--- config.mk ---
export PLATFORM = ihp-sg13g2
export DESIGN_NAME = wb_shadow_mem
export DESIGN_NICKNAME = d
export VERILOG_FILES = /design/src/rtl/wb_shadow_pkg.sv /design/src/rtl/wb_shadow_word.sv /design/src/rtl/wb_shadow_mem.sv
export SDC_FILE = /design/constraint.sdc
export NUM_CORES = 1
export LEC_CHECK = 0
export ABC_AREA = 1
export BUFFER_PORTS_ARGS = -buffer_cell sg13g2_buf_2
export CORE_MARGIN = 25
export CORE_UTILIZATION = 40
export DETAILED_ROUTE_END_ITERATION = 7
export SLEW_MARGIN = 20
export SYNTH_ARGS = -nofsm -noshare
export SYNTH_HDL_FRONTEND = slang
export SYNTH_SLANG_ARGS = --single-unit
export TNS_END_PERCENT = 50
--- constraint.sdc ---
create_clock -name clock -period 1.5 [get_ports clock]
set_input_delay 0 -clock clock [delete_from_list [all_inputs] [get_ports clock]]
set_output_delay 0 -clock clock [all_outputs]
set_load 0.02 [all_outputs]
--- src/rtl/wb_shadow_pkg.sv ---
// Shared types and helpers for the Wishbone shadow-memory slave model.
package wb_shadow_pkg;

    typedef enum logic [1:0] {
        IDLE = 2'd0,
        WAIT = 2'd1,
        ACK  = 2'd2
    } state_t;

    // Wait-state counter covers WAIT_STATES up to 15
    localparam int unsigned CNT_W = $clog2(16);

    function automatic int unsigned sel_width(input int unsigned data_width);
        return data_width / 8;
    endfunction

endpackage

--- src/rtl/wb_shadow_word.sv ---
// One tracked word: address compare plus byte-lane shadow data and valid flags.
module wb_shadow_word
    import wb_shadow_pkg::*;
#(
    parameter  int unsigned ADDR_WIDTH  = 30,
    parameter  int unsigned DATA_WIDTH  = 32,
    parameter  int unsigned UNINIT_FREE = 1,
    localparam int unsigned SEL_WIDTH   = sel_width(DATA_WIDTH)
) (
    input  logic                  clock,
    input  logic                  reset,
    input  logic [ADDR_WIDTH-1:0] entry_adr,
    input  logic [ADDR_WIDTH-1:0] bus_adr,
    input  logic                  commit,
    input  logic [SEL_WIDTH-1:0]  sel,
    input  logic [DATA_WIDTH-1:0] dat_w,
    output logic                  match,
    output logic [DATA_WIDTH-1:0] data,
    output logic [SEL_WIDTH-1:0]  valid
);

    assign match = (entry_adr == bus_adr);

    // Only selected lanes are written and become valid
    always_ff @(posedge clock) begin
        if (reset) begin
            data  <= '0;
            valid <= {SEL_WIDTH{UNINIT_FREE == 0}};
        end else if (commit && match) begin
            for (int i = 0; i < int'(SEL_WIDTH); i++) begin
                if (sel[i]) begin
                    data[i*8 +: 8] <= dat_w[i*8 +: 8];
                end
            end
            valid <= valid | sel;
        end
    end

endmodule

--- src/rtl/wb_shadow_mem.sv ---
// Wishbone-classic slave model with per-word byte shadows, wait states and a sticky protocol flag.
module wb_shadow_mem
    import wb_shadow_pkg::*;
#(
    parameter  int unsigned ADDR_WIDTH  = 30,
    parameter  int unsigned DATA_WIDTH  = 32,
    parameter  int unsigned NUM_WORDS   = 4,
    parameter  int unsigned WAIT_STATES = 0,
    parameter  int unsigned UNINIT_FREE = 1,
    localparam int unsigned SEL_WIDTH   = sel_width(DATA_WIDTH),
    localparam int unsigned IDX_W       = (NUM_WORDS > 1) ? $clog2(NUM_WORDS) : 1
) (
    input  logic                            clock,
    input  logic                            reset,
    input  logic [NUM_WORDS*ADDR_WIDTH-1:0] track_adr,
    input  logic [ADDR_WIDTH-1:0]           wb_adr,
    input  logic [DATA_WIDTH-1:0]           wb_dat_w,
    input  logic [SEL_WIDTH-1:0]            wb_sel,
    input  logic                            wb_cyc,
    input  logic                            wb_stb,
    input  logic                            wb_we,
    input  logic [DATA_WIDTH-1:0]           rand_dat,
    output logic [DATA_WIDTH-1:0]           wb_dat_r,
    output logic                            wb_ack,
    output logic                            hit,
    output logic [IDX_W-1:0]                hit_idx,
    output logic [NUM_WORDS*SEL_WIDTH-1:0]  shadow_valid,
    output logic                            proto_err
);

    localparam logic [CNT_W-1:0] LAST_CNT = CNT_W'((WAIT_STATES > 0) ? WAIT_STATES - 1 : 0);

    state_t                          state;
    logic [CNT_W-1:0]                cnt;
    logic [ADDR_WIDTH-1:0]           lat_adr;
    logic                            lat_we;
    logic [SEL_WIDTH-1:0]            lat_sel;
    logic [DATA_WIDTH-1:0]           lat_dat;
    logic [NUM_WORDS*ADDR_WIDTH-1:0] track_q;

    logic                  req;
    logic                  req_changed;
    logic                  commit;
    logic [NUM_WORDS-1:0]  match;
    logic [DATA_WIDTH-1:0] word_dat [NUM_WORDS];
    logic [SEL_WIDTH-1:0]  word_val [NUM_WORDS];

    assign req         = wb_cyc & wb_stb;
    assign req_changed = (wb_adr != lat_adr) | (wb_we != lat_we) | (wb_sel != lat_sel)
                       | (lat_we & (wb_dat_w != lat_dat));
    assign wb_ack      = (state == ACK) & req & ~reset;
    assign commit      = wb_ack & wb_we;

    // Transfer FSM; the tracked address table is frozen once reset falls
    always_ff @(posedge clock) begin
        if (reset) begin
            state     <= IDLE;
            cnt       <= '0;
            proto_err <= 1'b0;
            track_q   <= track_adr;
            lat_adr   <= '0;
            lat_we    <= 1'b0;
            lat_sel   <= '0;
            lat_dat   <= '0;
        end else begin
            if ((state != IDLE) && req && req_changed) begin
                proto_err <= 1'b1;
            end
            case (state)
                IDLE: begin
                    if (req) begin
                        lat_adr <= wb_adr;
                        lat_we  <= wb_we;
                        lat_sel <= wb_sel;
                        lat_dat <= wb_dat_w;
                        cnt     <= '0;
                        if (WAIT_STATES != 0) begin
                            state <= WAIT;
                        end else begin
                            state <= ACK;
                        end
                    end
                end
                WAIT: begin
                    if (!req) begin
                        state <= IDLE;
                    end else if (cnt == LAST_CNT) begin
                        state <= ACK;
                    end else begin
                        cnt <= cnt + CNT_W'(1);
                    end
                end
                ACK:     state <= IDLE;
                default: state <= IDLE;
            endcase
        end
    end

    for (genvar k = 0; k < int'(NUM_WORDS); k++) begin : g_word
        wb_shadow_word #(
            .ADDR_WIDTH  (ADDR_WIDTH),
            .DATA_WIDTH  (DATA_WIDTH),
            .UNINIT_FREE (UNINIT_FREE)
        ) u_word (
            .clock     (clock),
            .reset     (reset),
            .entry_adr (track_q[k*ADDR_WIDTH +: ADDR_WIDTH]),
            .bus_adr   (wb_adr),
            .commit    (commit),
            .sel       (wb_sel),
            .dat_w     (wb_dat_w),
            .match     (match[k]),
            .data      (word_dat[k]),
            .valid     (word_val[k])
        );
        assign shadow_valid[k*SEL_WIDTH +: SEL_WIDTH] = word_val[k];
    end

    assign hit = |match;

    // Lowest matching entry wins
    always_comb begin
        hit_idx = '0;
        for (int k = int'(NUM_WORDS) - 1; k >= 0; k--) begin
            if (match[k]) begin
                hit_idx = IDX_W'(k);
            end
        end
    end

    always_comb begin
        wb_dat_r = rand_dat;
        if (hit) begin
            for (int i = 0; i < int'(SEL_WIDTH); i++) begin
                if (word_val[hit_idx][i]) begin
                    wb_dat_r[i*8 +: 8] = word_dat[hit_idx][i*8 +: 8];
                end
            end
        end
    end

endmodule
**Yosys cells after proc, flatten, opt, wreduce, memory -nomap -nowiden**

Index checks and enable logic that the tools add are counted.

- Bits in registers: 338
- Input port bits: 223
- Output and inout bits: 53
- Logic and storage cells: 111

- $add $sub $neg: 1
- Magnitude comparators: 1
- Equality and inequality tests: 14
- Mux-type cells: 23
- Bitwise operators: 14
- Reductions and logical operators: 30

Operator list:

| operator | count |
|---|---|
| == test 30 bit | 4 |
| 2-to-1 mux 32 bit | 3 |
| binary-select mux 32 bit (select 2 bit) | 1 |
| AND reduction 2 bit | 18 |
| 2-to-1 mux 8 bit | 4 |
| inequality test 32 bit | 1 |
| inequality test 30 bit | 1 |
| 2-to-1 mux 4 bit | 5 |
| OR 4 bit | 4 |
| 2-to-1 mux 2 bit | 7 |
| binary-select mux 4 bit (select 2 bit) | 1 |
| case mux 4 bit (2 select lines) | 1 |
| logical AND 1 bit | 6 |
| inequality test 2 bit (second input constant) | 3 |
| AND 1 bit | 5 |
| adder 4 x 1 -> 4 bit (second input constant) | 1 |
| logical NOT 4 bit | 1 |
| inequality test 4 bit | 1 |
| case mux 2 bit (2 select lines) | 1 |
| AND reduction 4 bit | 1 |
| nonzero test 2 bit | 2 |
| OR reduction 4 bit | 1 |
| >= comparator 3 bit (second input constant) | 1 |
| inequality test 3 bit (second input constant) | 1 |
| 7 further kinds | 9 |

**Longest topological paths before layout**

Gate-level depths: netlist (run 1).

- Word-level depth: 11
- Mapped depth: 22
- Mapped depth without buffers: 17

**Hierarchy**

Synthesis (run 1) repeated with hierarchy kept, for this count alone.

- Cell total of the unflattened synthesis: 2282
- Area total of the unflattened synthesis: 35963.8 um2

By module, submodules not included:

| module | times used | cells each | area an instance (um2) | seq. area each (um2) |
|---|---|---|---|---|
| wb_shadow_word | 4 | 310 | 4539.6 | 1763.6 |
| wb_shadow_mem | 1 | 1042 | 17805.2 | 9258.9 |

**Least setup slack after synthesis (run 1)**

Ideal clock, no wire load.

- Kind: register to register
- Start point: reg state[1]
- End point: reg g_word[3].u_word.data[30]
- Library setup time: 0.123 ns
- Arrival: 1.277 ns
- Required time: 1.377 ns
- Slack: 0.099 ns
- Stages on the path, launching flop included: 12
- Path buffers: 4
- Period minus slack after synthesis: 1.401 ns
- Path through: dfrbpq_1 > inv_1 > nor3_1 > and2_1 > buf_2 > and2_1 > buf_1 > nand2_1 > buf_2 > buf_2 > o21ai_1 > a21oi_1

- Cells in the longest elaborated chain, start to end: 6

Ends and longest elaborated chain:

| what | line | text |
|---|---|---|
| from (decl) | wb_shadow_mem.sv:33 | `state_t state;` |
| from (signal assigned) | wb_shadow_mem.sv:57 | `state <= IDLE;` |
| from (signal assigned) | wb_shadow_mem.sv:78 | `state <= WAIT;` |
| from (signal assigned) | wb_shadow_mem.sv:80 | `state <= ACK;` |
| == test 2 bit | wb_shadow_mem.sv:51 | `assign wb_ack = (state == ACK) & req & ~reset;` |
| AND 1 bit (2 in series) | wb_shadow_mem.sv:51 |  |
| via wb_ack | wb_shadow_mem.sv:24 | `output logic wb_ack,` |
| AND 1 bit | wb_shadow_mem.sv:52 | `assign commit = wb_ack & wb_we;` |
| logical AND 1 bit | wb_shadow_word.sv:29 | `end else if (commit && match) begin` |
| AND reduction 2 bit (no source line) | -- |  |
| to (signal, indexed assignment) | wb_shadow_word.sv:32 | `data[i*8 +: 8] <= dat_w[i*8 +: 8];` |
| to (decl) | wb_shadow_word.sv:18 | `output logic [DATA_WIDTH-1:0] data,` |

The timed path passes the listed nets, and every way through them passes these cells.
A chain may end at the register's enable or synchronous reset.

**Worst setup path after layout (run 1)**

- Start point: reg track_q[22]
- End point: out wb_dat_r[22]

- Cells in the longest elaborated chain, start to end: 8
- Elaborated cells between the ends (all ways): 12
- Classes of those cells: 1 x eq/ne; 9 x mux; 1 x bitwise; 1 x reduce/logical

Ends and longest elaborated chain:

| what | line | text |
|---|---|---|
| from (decl) | wb_shadow_mem.sv:39 | `logic [NUM_WORDS*ADDR_WIDTH-1:0] track_q;` |
| from (signal assigned) | wb_shadow_mem.sv:60 | `track_q <= track_adr;` |
| == test 30 bit * | wb_shadow_word.sv:22 | `assign match = (entry_adr == bus_adr);` |
| 2-to-1 mux 2 bit | wb_shadow_mem.sv:125 | `if (match[k]) begin` |
| inverter 2 -> 3 bit (not written as such) | wb_shadow_mem.sv:135, wb_shadow_mem.sv:136 |  |
| binary-select mux 32 bit (select 2 bit) / binary-select mux 4 bit (select 2 bit) (equally long branches) | wb_shadow_mem.sv:136, wb_shadow_mem.sv:135 |  |
| 2-to-1 mux 32 bit / 2-to-1 mux 4 bit (equally long branches) (2 in series) | -- |  |
| 2-to-1 mux 8 bit | wb_shadow_mem.sv:135 | `if (word_val[hit_idx][i]) begin` |
| 2-to-1 mux 32 bit * | wb_shadow_mem.sv:133 | `if (hit) begin` |
| to (decl) | wb_shadow_mem.sv:23 | `output logic [DATA_WIDTH-1:0] wb_dat_r,` |

Mark *: on every way between the ends. The rest lies on a longest branch, timed or not. The select of a mux whose other input is x is not followed.

==> impl_results.md, run 1 <==
- Critical Path AT: around 2000 ps
- Syn Area/Cell: approximately 16 µm²
- Final nets: about 3400
- Max incr delay on CP: 180 ps
- Port Buffers: 275
- CTS tree: done
- H-tree lvl count: 3
- Fillers: 4430
- Tot GR Track Use: 9.453%
- Achievable Freq: about 490 MHz
- Die height: about 340 µm
- Class of the worst hold path: input pin to flip-flop
- Post-synth top flop: dfrbpq_1
- Layout cell share with drive strength beyond 1: 21.55%
- Clock skew: 6.104 ps
- Worst Tran Pin Value: 254.1 ps
- Core area: 83290 µm²
- Post-Place Setup Slack: -386.0 ps
- Util after Layout: between 50% and 60%
- Global-route wire length before repair: between 100000 and 150000 µm
- Initial antenna violation count: 0
- RSZ-0062 raised after global routing: true
- Crit path from: track_q[22]
- Worst r2r src: track_q[22]
- Die width: 340.5 µm
- Number of synthesized register bits: between 300 and 400
- Buf/Inv on CP: 4
- Worst hold slack: between 50 and 60 ps
- Max transition margin: approximately 90%
- Worst path cell trace: xnor2_1 > nand2_1 > nor3_2 > nand3_1 > nor2b_2 > nand2_2 > nand2_2 > nor2_2 > inv_2 > buf_8 > nand3_1 > nand2_2 > nand2_2 > buf_4 > nand2_2 > nand2_2 > buf_8
- Final hold vios: 0
- Period utilization: 135.3%
- Row count: between 70 and 80
- Kind of critical path: flip-flop to primary output
- Post-layout min period: 2029 ps
- Sequential fraction of the synthesis area: 48.32%
- Max-fanout violation count: 0
- Mapped Cells: between 2000 and 2500
- Worst setup SP type: flip-flop
- Crit-path most repeated cell: nand2_2
- Hold wc startpoint: wb_sel[0]
- Slew Limit Fails: 0
- Post-route DRC: 0
- Final weighted congestion in routability-driven placement: 0.5742
- Final worst slack: -529.0 ps
- WL/cell: around 27 µm
- Cell variety after synth: 31
- Worst setup EP type: primary output
- Placed instance area: 40350 µm²
- First-pass DRT Iterations: 5
- Max Cap Viol: 0
- Via density: 5.304
- Final non-filler cell area: approximately 47000 µm²
- First DRT Iteration DRCs: just under 1000
- Clk buf depth: 3
- Post-DP HPWL: roughly 65000 µm
- # IOs: about 280
- DRT antenna net count: 0
- Ant. Diodes: 0
- Vias in the first global route: approximately 17000
- Synth Warn #: 1
- Clock transition at path regs: roughly 30 ps
- Clock root buffer: buf_16
- Maximum number of pins on one net before global-route repair: 9
- Status: finished with violations
- Post-Route WL: 85890 µm
- CP max FO: 8
- Synth Cell Area: 33760 µm²
- Initial core utilization: between 40% and 50%
- Worst-Skew Late Latency: about 280 ps
- Power density cells: 495.3 nW/µm²
- Clk sinks: roughly 330
- Crit path max-delay family: simple AND/OR/NAND/NOR gates
- Tap cells: 0
- Slowest stage cell, crit path: dfrbpq_1
- LEAKAGE: between 2000 and 3000 nW
- Maximum VDD drop: ~14000 µV
- Area Overhead vs Synth: 38.78%
- Failing checks: negative setup slack
- Die Area: between 100000 and 150000 µm²
- Setup violations, final: approximately 120
- Num CTS Buffers: 51
- Grt ovf: 0
- Worst EP required: around 1500 ps
- Vias: about 17000
## worst min-delay path, cell delays in order
cell,delay (ps)
buf_2,140
o21ai_1,120
a21oi_1,30
## power by group
| part | switching [mW] | internal [mW] | total [mW] |
|---|---|---|---|
| Sequential | 0.168 | 12.5 | 12.6 |
| Combinational | 1.08 | 1.13 | 2.21 |
| Clock | 2.80 | 5.57 | 8.37 |
| Total | 4.05 | 19.2 | 23.2 |
## cells in the mapped netlist (8+ instances only)
master | n | area (µm²)
buf_8 | 41 | 967.1
nor4_1 | 11 | 119.8
buf_2 | 36 | 326.6
a22oi_1 | 17 | 184.4
nand3_1 | 182 | 1651
nand2_1 | 211 | 1531
nand4_1 | 8 | 87.09
buf_16 | 9 | 408.2
buf_1 | 95 | 689.5
nor2_2 | 24 | 261.3
nor2_1 | 32 | 232.2
o21ai_1 | 239 | 2168
inv_1 | 258 | 1404
dfrbpq_1 | 333 | 16310
mux2_1 | 87 | 1579
nand2_2 | 102 | 1110
a21oi_1 | 212 | 1923
xor2_1 | 88 | 1277
xnor2_1 | 56 | 812.9
buf_4 | 19 | 275.8
## cell type report
type | instances | area [µm²] | area share [%]
inverter | 268 | 1506 | 3.214
tie | 333 | 2417 | 5.158
timing repair buffer | 888 | 10530 | 22.47
multi-input combinational | 1299 | 13470 | 28.75
sequential | 333 | 16330 | 34.84
clock buffer | 58 | 2609 | 5.568
## kinds of logic (layout without fill, tap and decap cells)
family                 count (synthesis)  after routing  share of synthesized area, %
multiplexers                          87             87                         4.675
buffers and inverters                468           1214                         12.34
other                                  1            333                       0.02150
flip-flops                           333            333                         48.32
XOR/XNOR                             144            144                         6.191
AO/OA/AOI/OAI                        469            469                         12.71
AND/OR/NAND/NOR                      599            599                         15.75
## sequential cells by signal (all words and copies together), names as in the netlist
name and cells:
g_word.u_word.data 128, track_q 120, lat_dat 32, lat_adr 30, g_word.u_word.valid 16, lat_sel 4
lat_we 1, proto_err 1, state 1
## timing repair
item | CTS | global route
endpoints found under the hold margin | 265 | 0
pin swaps | 43 | 31
resized for setup | 108 | 42
setup buffers | 17 | 4
cloned | 0 | 0
hold buffers | 154 | 0
endpoints found under the setup margin | 166 | 180
## cells in the final DEF (no fill, tap or decap), types with 8 or more instances in the layout
cell,n
tiehi,333
mux2_1,87
nor4_1,11
nand4_1,8
o21ai_1,239
buf_4,44
nand2_2,134
buf_2,275
buf_8,92
nor2_1,24
nand2_1,179
dlygate4sd3_1,154
xnor2_1,56
nor3_2,9
inv_2,10
xor2_1,88
buf_16,67
nand3_1,182
buf_1,314
a21oi_1,207
inv_1,254
nor2_2,32
dfrbpq_1,326
a22oi_1,17
## per-layer routing
metal / part of all wire, % / vias up / track usage, % / wire length [µm]
Metal2: 53 / 7589 / 23.39 / 45470
Metal3: 44 / 401 / 14.95 / 37520
Metal5: 0 / - / 0 / 0
Metal4: 3.4 / 0 / 0.3306 / 2897
Metal1: - / 8870 / - / -
## stage by stage
step	total power [mW]	TNS [ps]	std cells
after floorplan	13.80	0	2433
after global placement	14.47	-24790	2949
after detailed placement	14.52	-31190	2949
after CTS	23.22	-22190	3177
after global routing	23.84	-39970	3179
final	23.21	-23790	3179
## worst paths after layout
kind,endpoint,slack [ps],cells after the start
worst max-delay path,wb_dat_r[22],-530,17
worst min-delay path,lat_sel[0],50,3
worst max register to register,g_word[0].u_word.data[5],-170,13
worst min register to register,g_word[0].u_word.data[18],290,2
Note: power is estimated with default switching activity, not from simulation.
==> run 2: changes to the inputs <==
- ABC_AREA: 1 -> default
- CAP_MARGIN: default -> 20
==> impl_results.md, run 2 <==
- Status: finished with violations
- Failing checks: negative setup slack
- Worst setup SP type: flip-flop
- Post-synth top cells: dfrbpq_1 (333), mux2_1 (284), nand2_1 (149)
- Worst path cell trace: xnor2_1 > nand4_1 > nor4_2 > nand4_1 > buf_4 > or2_1 > a21oi_2 > buf_8 > buf_2 > mux4_1 > mux2_2 > buf_2
- Cell variety after synth: 31 (unchanged)
- Worst hold slack: 53.67 ps (+0.08170 ps)
- Die Area: 110200 µm² (-5.0%)
- Final worst slack: -754.7 ps (-225.7 ps)
- Post-Place Cells: 2273 (-23%)
- Cell with the most instances after synthesis: dfrbpq_1
- H-tree lvl count: 3 (unchanged)
- Fillers: 4068 (-8.2%)
- Register area: 16330 µm² (about the same)
- Slew Limit Fails: 0 (unchanged)
- Clk buf depth: 3 (unchanged)
- Sequential fraction of the synthesis area: 51.29% (+3.0 points)
- Max transition margin: 88.95% (-0.91 points)
- Max incr delay on CP: 250 ps (+70 ps)
- Tap cells: 0 (unchanged)
- Post-layout min period: 2255 ps (+225.7 ps)
- Post-synth top flop: dfrbpq_1
- Ant. Diodes: 0 (unchanged)
- Initial antenna violation count: 0 (unchanged)
- Core area: 78680 µm² (-5.5%)
- Tot GR Track Use: 8.989% (-0.46 points)
- Post-Route WL: 77150 µm (-10%)
- TNS Setup: -55400 ps (-31600 ps)
- Port Buffers: 275 (unchanged)
- DRT antenna net count: 0 (unchanged)
- Clk sinks: 333 (unchanged)
- Grt ovf: 0 (unchanged)
- WL/cell: 30.96 µm (+15%)
- First DRT Iteration DRCs: 506 (-49%)
- Die width: 332.0 µm (-2.5%)
- Maximum VDD drop: 9353 µV (-35%)
- Clock skew: 7.221 ps (+1.117 ps)
- # IOs: 276 (unchanged)
- Tot Pwr: 22.88 mW (-1.4%)
- Commonest non-fill, non-tap cell in the layout: tiehi
- Vias: 13090 (-22%)
- CTS tree: done
- Area Overhead vs Synth: 37.86%
- Top flop regs: g_word.u_word.data: 128 flops, track_q: 120 flops, lat_dat: 32 flops
- Number of synthesized register bits: 333 (unchanged)
- Mapped Cells: 1473 (-30%)
- Initial core utilization: 40.43% (-0.11 points)
- Final non-filler cell area: 43850 µm² (-6.4%)
- Die height: 332.0 µm (-2.5%)
- Final nets: 2710 (-20%)
- Internal power: 19.06 mW (-0.50%)
- Number of flip-flops in the largest register: 128 (unchanged)
- Critical Path AT: 2250 ps (+220 ps)
- Crit path max-delay family: simple AND/OR/NAND/NOR gates
- Sequential share of power: 55.0% (+0.6 points)
- WL Metal3: 33750 µm (-10%)
- Layout cell share with drive strength beyond 1: 20.43% (-1.1 points)
- Class of the worst hold path: input pin to flip-flop
- Metal4 WL: 1343 µm (-54%)
- Final hold vios: 0 (unchanged)
- Clock power share: 36.5% (+0.4 points)
- Kind of critical path: flip-flop to primary output
- Achievable Freq: 443.5 MHz (-10%)
- Final weighted congestion in routability-driven placement: 0.5596 (-2.5%)
- Combinational share of power: 8.6% (-0.9 points)
- Placed instance area: 37850 µm² (-6.2%)
- Buf/Inv on CP: 4 (unchanged)
- Post-Place Setup Slack: -557.3 ps (-171.3 ps)
- Worst setup EP type: primary output
- Yosys top cell area share: 51.29% (+3.0 points)
- Synth Cell Area: 31810 µm² (-5.8%)
- Worst EP required: 1500 ps (about the same)
- Area of the multi-input gates: 13430 µm² (-0.30%)
- Worst-Skew Late Latency: 280 ps (about the same)
- CP max FO: 6 (-2)
- Slowest stage cell, crit path: nand4_1
- Max-fanout violation count: 0 (unchanged)
- LEAKAGE: 2534 nW (-4.7%)
- Setup violations, final: 173 (+47%)
- Top cells by area, synth: dfrbpq_1 (51%), mux2_1 (16%), xnor2_1 (4.7%), xor2_1 (3.9%), mux4_1 (3.8%)
- Clock transition at path regs: 30 ps (about the same)
- Maximum number of pins on one net before global-route repair: 9 (unchanged)
- Power density cells: 521.9 nW/µm² (+5.4%)
- Syn Area/Cell: 21.59 µm² (+34%)
- Row count: 74 (-2.6%)
- First-pass DRT Iterations: 4 (-1)
- Via density: 5.252 (-0.98%)
- Vias in the first global route: 14430 (-17%)
- Global-route wire length before repair: 112700 µm (-12%)
- Synth Warn #: 1 (unchanged)
- Post-route DRC: 0 (unchanged)
- Post-DP HPWL: 59010 µm (-9.8%)
- Final cell count without fillers: 2492 (-22%)
- Area leader, netlist: dfrbpq_1
- RSZ-0062 raised after global routing: true
- Reg with most FFs: g_word.u_word.data
- Period utilization: 150.3% (+15 points)
- Util after Layout: 55.73% (-0.53 points)
- Num CTS Buffers: 51 (unchanged)
- Clock root buffer: buf_16
- Worst Tran Pin Value: 277.0 ps (+22.89 ps)
- Most frequent cells in the layout: tiehi (333), dfrbpq_1 (323), buf_2 (277), buf_1 (276), mux2_1 (255)
- Max Cap Viol: 0 (unchanged)
- WL Metal2: 42050 µm (-7.5%)
- Switch share: 16.68% (-0.77 points)
- Sw Pwr: 3.817 mW (-5.7%)
==> run 2: cell count changes after synthesis, moves of 126 or more <==
cell,delta
nand3_1,-180
o21ai_1,-233
inv_1,-236
a21oi_1,-129
and2_1,+126
mux2_1,+197
==> run 2: cells by family after synthesis <==
| family | Yosys count | synth area share (%) |
|---|---|---|
| flops | 333 | 51.29 |
| buf+inv | 178 | 7.216 |
| simple gates | 363 | 10.10 |
| xor+xnor | 187 | 8.534 |
| other cells | 1 | 0.02282 |
| mux | 316 | 20.03 |
| compound gates | 95 | 2.801 |
==> run 2: worst paths after layout <==
kind,from,to,slack (ps),depth (start not counted)
min reg2reg,lat_adr[16],lat_adr[16],300,2
max,track_q[111],wb_dat_r[4],-750,12
max reg2reg,track_q[111],g_word[3].u_word.data[2],-440,13
min,wb_dat_w[20],lat_dat[20],50,4
==> run 2: per-layer routing <==
layer   share of wire [%]  vias up  GRT usage [%]
Metal5                  0        -              0
Metal4                1.7        0         0.2133
Metal3                 44      147          14.37
Metal2                 55     5964          22.14
Metal1                  -     6976              -
==> run 2: worst register-to-register path, stage by stage, from the launching register on <==
cell and delay (ps):
dfrbpq_2 190, xnor2_1 90, nand4_1 250, nor4_2 160, nand4_1 210, buf_4 140
buf_1 80, buf_8 90, nor2b_2 110, buf_2 110, nand2_2 60, buf_8 100
mux2_1 140, and2_1 90
==> run 2: timing repair <==
item,4_1_cts,5_1_grt
endpoints found under the hold margin,165,0
pin swaps,40,21
hold buffers,150,0
setup buffers,7,12
endpoints found under the setup margin,179,180
gates resized for setup,68,24
==> run 2: final cells by class <==
cell class | count | share of cell area, %
Multi-Input combinational cell | 961 | 30.64
Clock buffer | 58 | 5.951
Tie cell | 333 | 5.512
Timing Repair Buffer | 785 | 20.38
Inverter | 22 | 0.2772
Sequential cell | 333 | 37.25
==> run 2: power by group through the flow <==
stage	clock (mW)	sequential, mW	combinational [mW]
floorplan	0	12.6	0.989
global placement	0	12.6	1.57
detailed placement	0	12.7	1.59
CTS	8.43	12.6	1.91
global route	8.74	12.6	2.13
finish	8.35	12.6	1.96
==> run 3: changes to the inputs <==
- BUFFER_PORTS_ARGS: -buffer_cell sg13g2_buf_2 -> -buffer_cell sg13g2_buf_4
==> impl_results.md, run 3 (synthesized netlist as in run 2, its figures left out) <==
- Status: finished with violations
- Failing checks: negative setup slack
- Internal power: 19.16 mW (+0.53%)
- Clk sinks: 333 (unchanged)
- Num CTS Buffers: 51 (unchanged)
- Clk buf depth: 3 (unchanged)
- Class of the worst hold path: input pin to flip-flop
- Vias in the first global route: 14390 (-0.32%)
- Critical R2R Capture: g_word[1].u_word.data[0]
- RSZ-0062 raised after global routing: true
- Crit path from: track_q[36]
- Post-layout min period: 2131 ps (-123.7 ps)
- Max transition margin: 87.90% (-1.1 points)
- Max Cap Viol: 0 (unchanged)
- Register area: 16340 µm² (about the same)
- Achievable Freq: 469.3 MHz (+5.8%)
- Worst setup SP type: flip-flop
- Clock transition at path regs: 20 ps (about the same)
- Clock skew: 6.950 ps (-0.2708 ps)
- DRT antenna net count: 0 (unchanged)
- Area Overhead vs Synth: 41.45%
- Period utilization: 142.1% (-8.2 points)
- Worst r2r src: track_q[36]
- Initial core utilization: 40.43% (unchanged)
- Maximum number of pins on one net before global-route repair: 9 (unchanged)
- Kind of critical path: flip-flop to primary output
- Slew Limit Fails: 0 (unchanged)
- Sw Pwr: 3.820 mW (about the same)
- Clock power share: 36.4% (about the same)
- Core area: 78680 µm² (unchanged)
- Grt ovf: 0 (unchanged)
- Worst-Skew Late Latency: 280 ps (about the same)
- Global-route wire length before repair: 112000 µm (-0.66%)
- R2R Setup Slk: -260 ps (+180 ps)
- Tot Pwr: 22.99 mW (+0.45%)
- Final worst slack: -631.0 ps (+123.7 ps)
- # IOs: 276 (unchanged)
- Die width: 332.0 µm (unchanged)
- Commonest non-fill, non-tap cell in the layout: tiehi
- Maximum VDD drop: 10870 µV (+16%)
- Power density cells: 510.9 nW/µm² (-2.1%)
- Die height: 332.0 µm (unchanged)
- Number of flip-flops in the largest register: 128 (unchanged)
- Crit path capture: wb_dat_r[30]
- Final hold vios: 0 (unchanged)
- Max-fanout violation count: 0 (unchanged)
- Sequential share of power: 54.7% (-0.3 points)
- Combinational share of power: 8.9% (+0.3 points)
- WL/cell: 30.92 µm (-0.12%)
- Final weighted congestion in routability-driven placement: 0.5526 (-1.3%)
- Setup violations, final: 174 (+0.58%)
- Final cell count without fillers: 2479 (-0.52%)
- Die Area: 110200 µm² (unchanged)
- Post-route DRC: 0 (unchanged)
- Via density: 5.293 (+0.79%)
- Post-Place Cells: 2240 (-1.5%)
- Most frequent cells in the layout: tiehi (333), dfrbpq_1 (321), buf_4 (285), mux2_1 (255), buf_1 (247)
- Fillers: 3946 (-3.0%)
- Final nets: 2697 (-0.48%)
- Critical Path AT: 2130 ps (-120 ps)
- CTS tree: done
- First DRT Iteration DRCs: 529 (+4.5%)
- Area of the multi-input gates: 13420 µm² (-0.11%)
- Vias: 13120 (+0.27%)
- H-tree lvl count: 3 (unchanged)
- Port Buffers: 275 (unchanged)
- Ant. Diodes: 0 (unchanged)
- Reg with most FFs: g_word.u_word.data
- LEAKAGE: 2502 nW (-1.3%)
- Post-DP HPWL: 58790 µm (-0.36%)
- Layout cell share with drive strength beyond 1: 20.77% (+0.35 points)
- Post-Place Setup Slack: -479.1 ps (+78.20 ps)
- Switch share: 16.62% (-0.063 points)
- Clock root buffer: buf_16
- Row count: 74 (unchanged)
- Tot GR Track Use: 8.926% (-0.063 points)
- First-pass DRT Iterations: 4 (unchanged)
- R2R depth: 11 (-2)
- Worst Tran Pin Value: 303.4 ps (+26.45 ps)
- Post-Route WL: 76650 µm (-0.64%)
- Top flop regs: g_word.u_word.data: 128 flops, track_q: 120 flops, lat_dat: 32 flops
- Initial antenna violation count: 0 (unchanged)
- Tap cells: 0 (unchanged)
- Worst EP required: 1500 ps (about the same)
- CP max FO: 8 (+2)
- Worst setup EP type: primary output
[run 3: changes by cell type in the layout (fill, tap and decap cells not counted), moves of 2 or more]
| cell | change |
|---|---|
| buf_4 | +272 |
| buf_2 | -245 |
| buf_1 | -29 |
| buf_8 | -22 |
| dlygate4sd3_1 | +12 |
| dfrbpq_1 | -2 |
| dfrbpq_2 | +2 |
| inv_1 | -2 |
[run 3: how the worst min path moves through the flow]
stage	from	end	slack [ps]	cells after the start
after floorplan	wb_we	lat_we	110	2
after global placement	wb_we	lat_we	190	3
after detailed placement	wb_we	lat_we	190	3
after CTS	wb_adr[12]	lat_adr[12]	5	4
after global routing	wb_adr[24]	lat_adr[24]	20	4
final	wb_adr[12]	lat_adr[12]	40	4
[run 3: worst max-delay path, cell delays in order, from the launching register on]
cell and delay (ps):
dfrbpq_2 180, xor2_1 100, nor4_2 160, nand4_1 210
nor4_2 230, buf_8 150, inv_4 30, a21oi_2 70
buf_8 140, buf_16 100, mux4_1 240, mux2_2 150
buf_8 80
[run 3: what timing repair did]
action	CTS	global route
gates resized for setup	37	46
setup endpoints to repair	178	178
gates cloned	0	0
endpoints found under the hold margin	294	0
setup buffers	9	10
pin swaps	23	19
hold buffers	162	0
[run 3: power by group through the flow]
stage	combinational, mW	clock (mW)	sequential [mW]
after floorplan	0.989	0	12.6
after global placement	1.70	0	12.6
after detailed placement	1.72	0	12.7
after CTS	2.02	8.44	12.6
after global routing	2.22	8.78	12.6
final	2.05	8.36	12.6
[run 3: through the flow]
step	cell area, µm²	TNS [ps]	hold WS (ps)	utilization (%)
6_report	44990	-47340	38.73	57.18
5_1_grt	44990	-67690	23.45	57.18
4_1_cts	44680	-50620	5.296	56.79
3_5_place_dp	39110	-54200	192.6	49.71
3_3_place_gp	39110	-54460	192.2	49.71
2_1_floorplan	34270	-431.3	105.8	-
[run 3: layer usage]
metal	GRT usage, %	part of all wire, %	wire, µm	vias to the layer above
Metal5	0	0.0052	4	-
Metal4	0	1.4	1090	2
Metal3	14.31	44	33940	131
Metal2	22.15	54	41620	6036
Metal1	-	-	-	6953
[run 3: cell type report]
class | count | share of cell area [%]
Tie cell | 333 | 5.372
Sequential cell | 333 | 36.31
Multi-Input combinational cell | 961 | 29.83
Inverter | 22 | 0.2863
Timing Repair Buffer | 772 | 22.41
Clock buffer | 58 | 5.799
